### config.mk
export PLATFORM = ihp-sg13g2
export DESIGN_NAME = stopwatch_control_flat
export DESIGN_NICKNAME = d
export VERILOG_FILES = /design/src/rtl/stopwatch_control_if.sv /design/src/rtl/stopwatch_control.sv /design/src/flat_wrapper.sv
export SDC_FILE = /design/constraint.sdc
export NUM_CORES = 1
export LEC_CHECK = 0
export BUFFER_PORTS_ARGS = -buffer_cell sg13g2_buf_4
export CAP_MARGIN = 20
export CORE_UTILIZATION = 54
export DETAILED_ROUTE_END_ITERATION = 8
export HOLD_SLACK_MARGIN = 0.06
export PLACE_DENSITY_LB_ADDON = 0.05
export REMOVE_ABC_BUFFERS = 1
export SLEW_MARGIN = 0
export SYNTH_ARGS = -nofsm -noshare
export SYNTH_HDL_FRONTEND = slang
export SYNTH_SLANG_ARGS = --single-unit
### constraint.sdc
create_clock -name clk -period 1.3 [get_ports clk]
set_input_delay 0.195 -clock clk [delete_from_list [all_inputs] [get_ports clk]]
set_output_delay 0.195 -clock clk [all_outputs]
set_load 0.01 [all_outputs]
### src/rtl/stopwatch_control_if.sv
`default_nettype none
// ============================================================================
//  Module      : stopwatch_control_if
//  Description : Button inputs and run-control outputs of the stopwatch
//                front-end, bundled for connection to stopwatch_control.
//                master = board/test side, slave = stopwatch_control side.
//  Revision    : 1.0 - initial release
// ============================================================================
interface stopwatch_control_if;
    logic       btn_start_n;
    logic       btn_lap_n;
    logic       run;
    logic       clear;
    logic       freeze;
    logic [1:0] state;

    modport master (
        output btn_start_n,
        output btn_lap_n,
        input  run,
        input  clear,
        input  freeze,
        input  state
    );

    modport slave (
        input  btn_start_n,
        input  btn_lap_n,
        output run,
        output clear,
        output freeze,
        output state
    );
endinterface
`default_nettype wire

### src/rtl/stopwatch_control.sv
`default_nettype none
// ============================================================================
//  Module      : stopwatch_control
//  Description : Synchronises and debounces the start/stop and lap/reset
//                pushbuttons, turns debounced presses into single-cycle
//                events and runs the IDLE/RUNNING/LAP/PAUSED control FSM
//                driving the counter enable, clear pulse and display freeze.
//                Optional feature macro: STOPWATCH_LAP_EN (builds the LAP
//                state and the freeze output; otherwise freeze is tied low).
//  Revision    : 1.0 - initial release
// ============================================================================
module stopwatch_control #(
    parameter int DEBOUNCE_CYCLES = 1000000
) (
    input  logic                clk,
    input  logic                rst,
    stopwatch_control_if.slave  bus
);

    localparam int               CNT_W   = $clog2(DEBOUNCE_CYCLES);
    localparam logic [CNT_W-1:0] CNT_MAX = CNT_W'(DEBOUNCE_CYCLES - 1);

    // Index 0 = start/stop button, index 1 = lap/reset button.
    logic [1:0] raw_n;
    logic [1:0] press;

    assign raw_n = {bus.btn_lap_n, bus.btn_start_n};

    // ------------------------------------------------------------------
    // Per-button front-end: 2-flop synchroniser, debouncer, press event.
    // Levels are kept active-low throughout: 1 = released, 0 = pressed.
    // ------------------------------------------------------------------
    for (genvar i = 0; i < 2; i++) begin : g_btn
        logic             sync1_q, sync1_d;
        logic             sync2_q, sync2_d;
        logic             db_q, db_d;
        logic             db_dly_q, db_dly_d;
        logic [CNT_W-1:0] cnt_q, cnt_d;
        logic             press_q, press_d;

        // Debounce counter: restart on any return to the accepted level,
        // accept the new level after DEBOUNCE_CYCLES consecutive differing samples.
        always_comb begin
            sync1_d  = raw_n[i];
            sync2_d  = sync1_q;
            db_d     = db_q;
            cnt_d    = '0;
            db_dly_d = db_q;
            if (sync2_q == db_q) begin
                cnt_d = '0;
            end else if (cnt_q == CNT_MAX) begin
                db_d  = sync2_q;
                cnt_d = '0;
            end else begin
                cnt_d = cnt_q + 1'b1;
            end
            // Released -> pressed transition of the accepted level only.
            press_d = db_dly_q & ~db_q;
        end

        // Front-end registers; everything restarts in the released condition.
        always_ff @(posedge clk or posedge rst) begin
            if (rst) begin
                sync1_q  <= 1'b1;
                sync2_q  <= 1'b1;
                db_q     <= 1'b1;
                db_dly_q <= 1'b1;
                cnt_q    <= '0;
                press_q  <= 1'b0;
            end else begin
                sync1_q  <= sync1_d;
                sync2_q  <= sync2_d;
                db_q     <= db_d;
                db_dly_q <= db_dly_d;
                cnt_q    <= cnt_d;
                press_q  <= press_d;
            end
        end

        assign press[i] = press_q;
    end

    logic p_start;
    logic p_lap;

    assign p_start = press[0];
    assign p_lap   = press[1];

    // ------------------------------------------------------------------
    // Run-control FSM
    // ------------------------------------------------------------------
    typedef enum logic [1:0] {
        IDLE    = 2'b00,
        RUNNING = 2'b01,
        LAP     = 2'b10,
        PAUSED  = 2'b11
    } state_t;

    state_t state_q, state_d;
    logic   run_q, run_d;
    logic   clear_q, clear_d;
`ifdef STOPWATCH_LAP_EN
    logic   freeze_q, freeze_d;
`endif

    // Next state and next outputs; start always takes priority over lap.
    always_comb begin
        state_d = state_q;
        clear_d = 1'b0;
        case (state_q)
            IDLE: begin
                if (p_start) begin
                    state_d = RUNNING;
                end else if (p_lap) begin
                    clear_d = 1'b1;
                end
            end
            RUNNING: begin
                if (p_start) begin
                    state_d = PAUSED;
                end
`ifdef STOPWATCH_LAP_EN
                else if (p_lap) begin
                    state_d = LAP;
                end
`endif
            end
`ifdef STOPWATCH_LAP_EN
            LAP: begin
                if (p_start) begin
                    state_d = PAUSED;
                end else if (p_lap) begin
                    state_d = RUNNING;
                end
            end
`endif
            PAUSED: begin
                if (p_start) begin
                    state_d = RUNNING;
                end else if (p_lap) begin
                    clear_d = 1'b1;
                    state_d = IDLE;
                end
            end
            default: begin
                state_d = IDLE;
            end
        endcase

`ifdef STOPWATCH_LAP_EN
        run_d    = (state_d == RUNNING) || (state_d == LAP);
        freeze_d = (state_d == LAP);
`else
        run_d    = (state_d == RUNNING);
`endif
    end

    // State and registered outputs, all decoded from the next state.
    always_ff @(posedge clk or posedge rst) begin
        if (rst) begin
            state_q  <= IDLE;
            run_q    <= 1'b0;
            clear_q  <= 1'b0;
`ifdef STOPWATCH_LAP_EN
            freeze_q <= 1'b0;
`endif
        end else begin
            state_q  <= state_d;
            run_q    <= run_d;
            clear_q  <= clear_d;
`ifdef STOPWATCH_LAP_EN
            freeze_q <= freeze_d;
`endif
        end
    end

    assign bus.run   = run_q;
    assign bus.clear = clear_q;
    assign bus.state = state_q;
`ifdef STOPWATCH_LAP_EN
    assign bus.freeze = freeze_q;
`else
    assign bus.freeze = 1'b0;
`endif

endmodule
`default_nettype wire

### src/flat_wrapper.sv
// flat-port wrapper written by rule: the top's interface ports become plain ports
module stopwatch_control_flat 
#(
    parameter int DEBOUNCE_CYCLES = 1000000
)
  (clk, rst, bus_btn_start_n, bus_btn_lap_n, bus_run, bus_clear, bus_freeze, bus_state);
  stopwatch_control_if bus_i ();
  input  logic clk;
  input  logic rst;
  input wire logic [$bits(bus_i.btn_start_n)-1:0] bus_btn_start_n;
  input wire logic [$bits(bus_i.btn_lap_n)-1:0] bus_btn_lap_n;
  output wire logic [$bits(bus_i.run)-1:0] bus_run;
  output wire logic [$bits(bus_i.clear)-1:0] bus_clear;
  output wire logic [$bits(bus_i.freeze)-1:0] bus_freeze;
  output wire logic [$bits(bus_i.state)-1:0] bus_state;
  assign bus_i.btn_start_n = bus_btn_start_n;
  assign bus_i.btn_lap_n = bus_btn_lap_n;
  assign bus_run = bus_i.run;
  assign bus_clear = bus_i.clear;
  assign bus_freeze = bus_i.freeze;
  assign bus_state = bus_i.state;
  stopwatch_control #(.DEBOUNCE_CYCLES(DEBOUNCE_CYCLES)) u_core (.clk(clk), .rst(rst), .bus(bus_i));
endmodule
# --- Word level (Yosys, flattened, before mapping) ---
# Cells that the tools add are included.
word_totals:
  input_bits: 4
  mem_bits_ro: 0
  word_cells: 46
  latch_bits: 0
  regBits: 54
  mem_bits_rw: 0
  memories: 0
  output_inout_bits: 5
op_classes:
  multipliers: 0
  add_sub_neg: 2
  reduce_logical: 4
  order_cmp: 0
  shift: 0
  muxes: 12
  n_bitwise: 6
  div: 0
  eq_ne: 7
ops:
  columns: ["cell", "count"]
  rows:
  - ["$mux W20", 4]
  - ["$add A20 B1 Y20 const B", 2]
  - ["$eq A20 B20 Y1 const B", 2]
  - ["$mux W2", 4]
  - ["$pmux W2 S3", 1]
  - ["$eq A2 B1 Y1 const B", 2]
  - ["$not A1 Y1", 4]
  - ["$reduce_and A2 Y1", 2]
  - ["$mux W1", 3]
  - ["$and A1 B1 Y1", 2]
  - ["$eq A1 B1 Y1", 2]
  - ["$eq A2 B2 Y1 const B", 1]
  - ["$logic_not A2 Y1", 1]
  - ["$reduce_or A2 Y1", 1]

# --- Logic depth before layout (Yosys ltp) ---
depth:
  word_depth: 4
  ltp_mapped: 5
  ltp_nobuf: 4

# --- Worst setup path after synthesis ---
# OpenSTA, ideal clock, no wires.
synth_timing:
  path_kind: "register to register"
  startpoint: "reg u_core.g_btn[1].cnt_q[1]"
  endpoint: "reg u_core.g_btn[1].cnt_q[18]"
  stages_incl_launch_ff: 6
  t_arrival_ns: 0.874
  setup_ns: 0.129
  path_buffers: 1
  slack_ns: 0.298
  required_time_ns: 1.171
  synth_period_minus_slack_ns: 1.002
  path_cell_list: "dfrbpq_1 > nand4_1 > buf_2 > or4_1 > or3_1 > a21oi_1"
synth_via:
  elab_chain_len: 3
  word_cells_on_any_way: 4
  cone_classes: "add/sub (1); eq/ne (1); mux (2)"
synth_rtl:
  columns: ["element", "line", "text"]
  rows:
  - ["start: declaration", "stopwatch_control.sv:38", "logic [CNT_W-1:0] cnt_q, cnt_d;"]
  - ["start signal: assignment", "stopwatch_control.sv:75", "cnt_q <= cnt_d;"]
  - ["$add A20 B1 Y20 / $eq A20 B20 Y1 (equally long branches)", "stopwatch_control.sv:55, stopwatch_control.sv:51", null]
  - ["$mux W20 (*)", "stopwatch_control.sv:51", "end else if (cnt_q == CNT_MAX) begin"]
  - ["$mux W20 (*)", "stopwatch_control.sv:49", "if (sync2_q == db_q) begin"]
  - ["net u_core.g_btn[1].cnt_d[18]", "stopwatch_control.sv:38", null]
# The timed path passes the listed nets; every way through them passes the cells marked *.
# A chain may end at the register's enable or synchronous reset.

# --- Worst setup path after layout ---
layout_timing:
  startpoint: "reg u_core.g_btn[0].cnt_q[0]"
  endpoint: "reg u_core.g_btn[0].cnt_q[13]"
layout_via:
  elab_chain_len: 3
  word_cells_on_any_way: 4
  cone_classes: "add/sub (1); eq/ne (1); mux (2)"
layout_rtl:
  columns: ["element", "line"]
  rows:
  - ["start: declaration", "stopwatch_control.sv:38"]
  - ["start signal: assignment", "stopwatch_control.sv:75"]
  - ["$add A20 B1 Y20 / $eq A20 B20 Y1 (equally long branches)", "stopwatch_control.sv:55, stopwatch_control.sv:51"]
  - ["$mux W20 (*)", "stopwatch_control.sv:51"]
  - ["$mux W20 (*)", "stopwatch_control.sv:49"]
  - ["net u_core.g_btn[0].cnt_d[13]", "stopwatch_control.sv:38"]
# Marks and branches as above.

==> summary.md <==
| Metric | Value |
|---|---|
| Status | complete, no violations |
| WL per Instance | between 20 and 25 um |
| Total Routed Length | 5680 um |
| Post-layout nets | approximately 290 |
| Pin count of the biggest net entering global routing | 9 |
| Pre-CTS setup slack | ~0.15 ns |
| Port Buffer Count | 7 |
| Clk Latency, worst-skew pair | approximately 0.23 ns |
| Fmax | between 800 and 900 MHz |
| Global-route wire length before repair | slightly below 10000 um |
| Die X | 127 um |
| TritonCTS clock tree | built |
| IR Drop Worst-Case VDD | roughly 0.008 V |
| Share of cells above drive strength 1 | slightly below 10% |
| Core area | 7970 um2 |
| Cell-internal power | 2550 uW |
| Arr. time, crit path | 1.29 ns |
| Yosys warnings | 1 |
| Number of antenna diodes | 0 |
| Buffers plus inverters on the worst setup path | 1 |
| Sequential-to-total area share from yosys stat | between 50 and 60% |
| Synthesized flop and latch total | 54 |
| Ys flop type | dfrbpq_1 |
| Net Switching | approximately 400 uW |
| Leakage dissipation | about 0.21 uW |
| Combinational power share | under 10% |
| Die height | 127 um |
| Die area | about 16000 um2 |
| CP Capture Type | flip-flop |
| Clock Skews | between 0.004 and 0.005 ns |
| Sw frac | between 10% and 20% |
| Starting DRT DRC Count | 64 |
| I/O pins | 9 |
| Tmin final | roughly 1.2 ns |
| P&R area growth vs syn | 9.71% |
| Num tapcells | 0 |
| Setup violations, final | 0 |
| Final routed DRC violation total | 0 |
| CP max FO | 8 |
| Initial antenna violation count | 0 |
| Final GP Congestion | 0.447 |
| Post-Syn Area | ~4600 um2 |
| Fin crit share | roughly nine tenths |
| Top cells by count, synth | 54 x dfrbpq_1, 43 x nor2_1, 21 x xnor2_1, 15 x nand2_1, 13 x nand4_1 |
| Worst-Margin Slew | around 0.25 ns |
| RSZ-0062 raised after global routing | no |
| Synth top area share | 57.8% |
| Worst hold margin | just over 0.2 ns |
| Pwr Total | 2940 uW |
| Vias in the first global route | roughly 1800 |
| Starting density of the core | ~57% |
| Critical path's top delay family | simple AND/OR/NAND/NOR gates |
| Number of max-cap violations | 0 |
| WS Path Type | flip-flop to flip-flop |
| Num CTS Buffers | 9 |
| Sink Count | 54 |
| Crit-path cells | nand4_1, buf_1, nor4_1, nand2_1, mux2_1 |
| Hold Vio Cnt, Final | 0 |
| DRT Pass-1 Iters | 4 |
| Clk pwr share | between 20 and 25% |
| Pwr Density | 586 nW/um2 |
| CP required | between 1 and 1.5 ns |
| Post-CTS Repair Setup Buffers | 0 |
| Routed via count | between 1500 and 2000 |
| Grt total ovfl | 0 |
| Antenna-violating nets left | 0 |
| Worst path max stage delay | between 0.2 and 0.3 ns |
| Max-fanout violation count | 0 |
| Max_slew headroom | 90.1% |
| Clock Root Buffer | buf_4 |
| Synth unique cells | 26 |
| HPWL Detailed | 4160 um |
| Gate Count Post-Synth | ~250 |
| Max clock buf depth | 2 |
| Hold WC Path Type | flip-flop to flip-flop |
| Most frequent cell after synthesis | dfrbpq_1 |
| Total track usage | 5.42% |
| Synth area leader | dfrbpq_1 |
| Mean Syn Cell Area | 18.7 um2 |
| Fillers | between 300 and 400 |
| Clock slew at reported path FFs | ~0.050 ns |
| H-tree depth | 3 |
| Final WS setup | approximately 0.13 ns |
| Most area-consuming cells after synthesis | dfrbpq_1 58%, nor2_1 6.8%, xnor2_1 6.7%, xor2_1 3.5%, nand4_1 3.1% |
| Sequential share of power | ~77% |
| Slowest stage cell, crit path | nor4_1 |
| # rows | 23 |
| Vias per cell | between 6 and 7 |
| Max Slew Vio Count | 0 |
| Critical Path Source Type | flip-flop |
-- cells in the final DEF, fill, tap and decap left out, drive strengths merged, types with 5 or more instances in the layout --
cell	Yosys	routed
nor3	5	5
o21ai	8	8
nor4	10	10
dfrbpq	54	54
inv	12	14
nand4	13	13
nor2b	10	10
buf	7	39
nand3	6	6
nor2	43	43
mux2	6	6
a21oi	7	7
nand2	15	15
xor2	11	11
xnor2	21	21
-- routing by layer --
| metal | GRT usage, % | up-vias | wire (um) | share of wire, % |
|---|---|---|---|---|
| Metal5 | 0 | - | 8 | 0.14 |
| Metal4 | 0 | 2 | 46 | 0.81 |
| Metal3 | 8.94 | 17 | 2720 | 48 |
| Metal2 | 13.2 | 735 | 2900 | 51 |
| Metal1 | - | 944 | - | - |
-- per-stage QoR --
stage,TNS (ns),std cells,instance area [um2],util (%)
6_report,0,281,5020,63.0
2_1_floorplan,-2.63,238,4510,-
4_1_cts,0,279,4990,62.6
5_1_grt,0,281,5020,63.0
3_3_place_gp,0,267,4840,60.8
3_5_place_dp,0,268,4850,60.8
-- sequential cells by signal (all words and copies together) (netlist names) --
register / cells
u_core.bus.run: 1
u_core.g_btn.sync2_q: 2
u_core.bus.state: 2
u_core.g_btn.sync1_q: 2
u_core.g_btn.db_dly_d: 2
u_core.bus.clear: 1
u_core.g_btn.db_dly_q: 2
u_core.g_btn.press_q: 2
u_core.g_btn.cnt_q: 40
-- cells by family after synthesis --
logic type	share of synthesized area [%]
DFF	57.8
muxes	2.38
other	0.158
AOI/OAI and AO/OA	2.97
xor gates and xnor gates	10.1
and+or+nand+nor	23.7
buffers and inverters	2.93
-- worst paths after layout --
kind,from,to,slack (ns),cells after the start
max,u_core.g_btn[0].cnt_q[0]$_DFF_PP0_,u_core.g_btn[0].cnt_q[13]$_DFF_PP0_,0.13,5
min,u_core.g_btn[1].sync1_q$_DFF_PP1_,u_core.g_btn[1].sync2_q$_DFF_PP1_,0.20,0
max reg2reg,u_core.g_btn[0].cnt_q[0]$_DFF_PP0_,u_core.g_btn[0].cnt_q[13]$_DFF_PP0_,0.13,5
min reg2reg,u_core.g_btn[1].sync1_q$_DFF_PP1_,u_core.g_btn[1].sync2_q$_DFF_PP1_,0.20,0
max in group asynchronous,rst,u_core.g_btn[0].cnt_q[4]$_DFF_PP0_,0.46,6
min in group asynchronous,rst,u_core.g_btn[1].cnt_q[9]$_DFF_PP0_,0.30,2
-- what timing repair did --
action / CTS / global route
hold endpoints to repair: 0 / 2
resized for setup: 0 / 0
hold buffers: 0 / 2
-- layout make-up --
class / count / area, um2 / area share (%)
clock buffer: 9 / 131 / 2.60
clock inverter: 2 / 10.9 / 0.217
inverter: 12 / 65.3 / 1.30
multi-input combinational: 171 / 1790 / 35.7
sequential: 54 / 2650 / 52.7
tie: 1 / 7.26 / 0.144
timing repair buffer: 32 / 372 / 7.40
-- power groups by stage --
stage / Clock, uW / Combinational (uW) / Sequential [uW]
after global placement: 0 / 75.8 / 2300
final: 594 / 79.1 / 2270
after floorplan: 0 / 38.1 / 2300
after global routing: 673 / 87.2 / 2270
after detailed placement: 0 / 76.5 / 2300
after CTS: 614 / 77.2 / 2270
No activity file was read; power rests on OpenSTA's default activity.
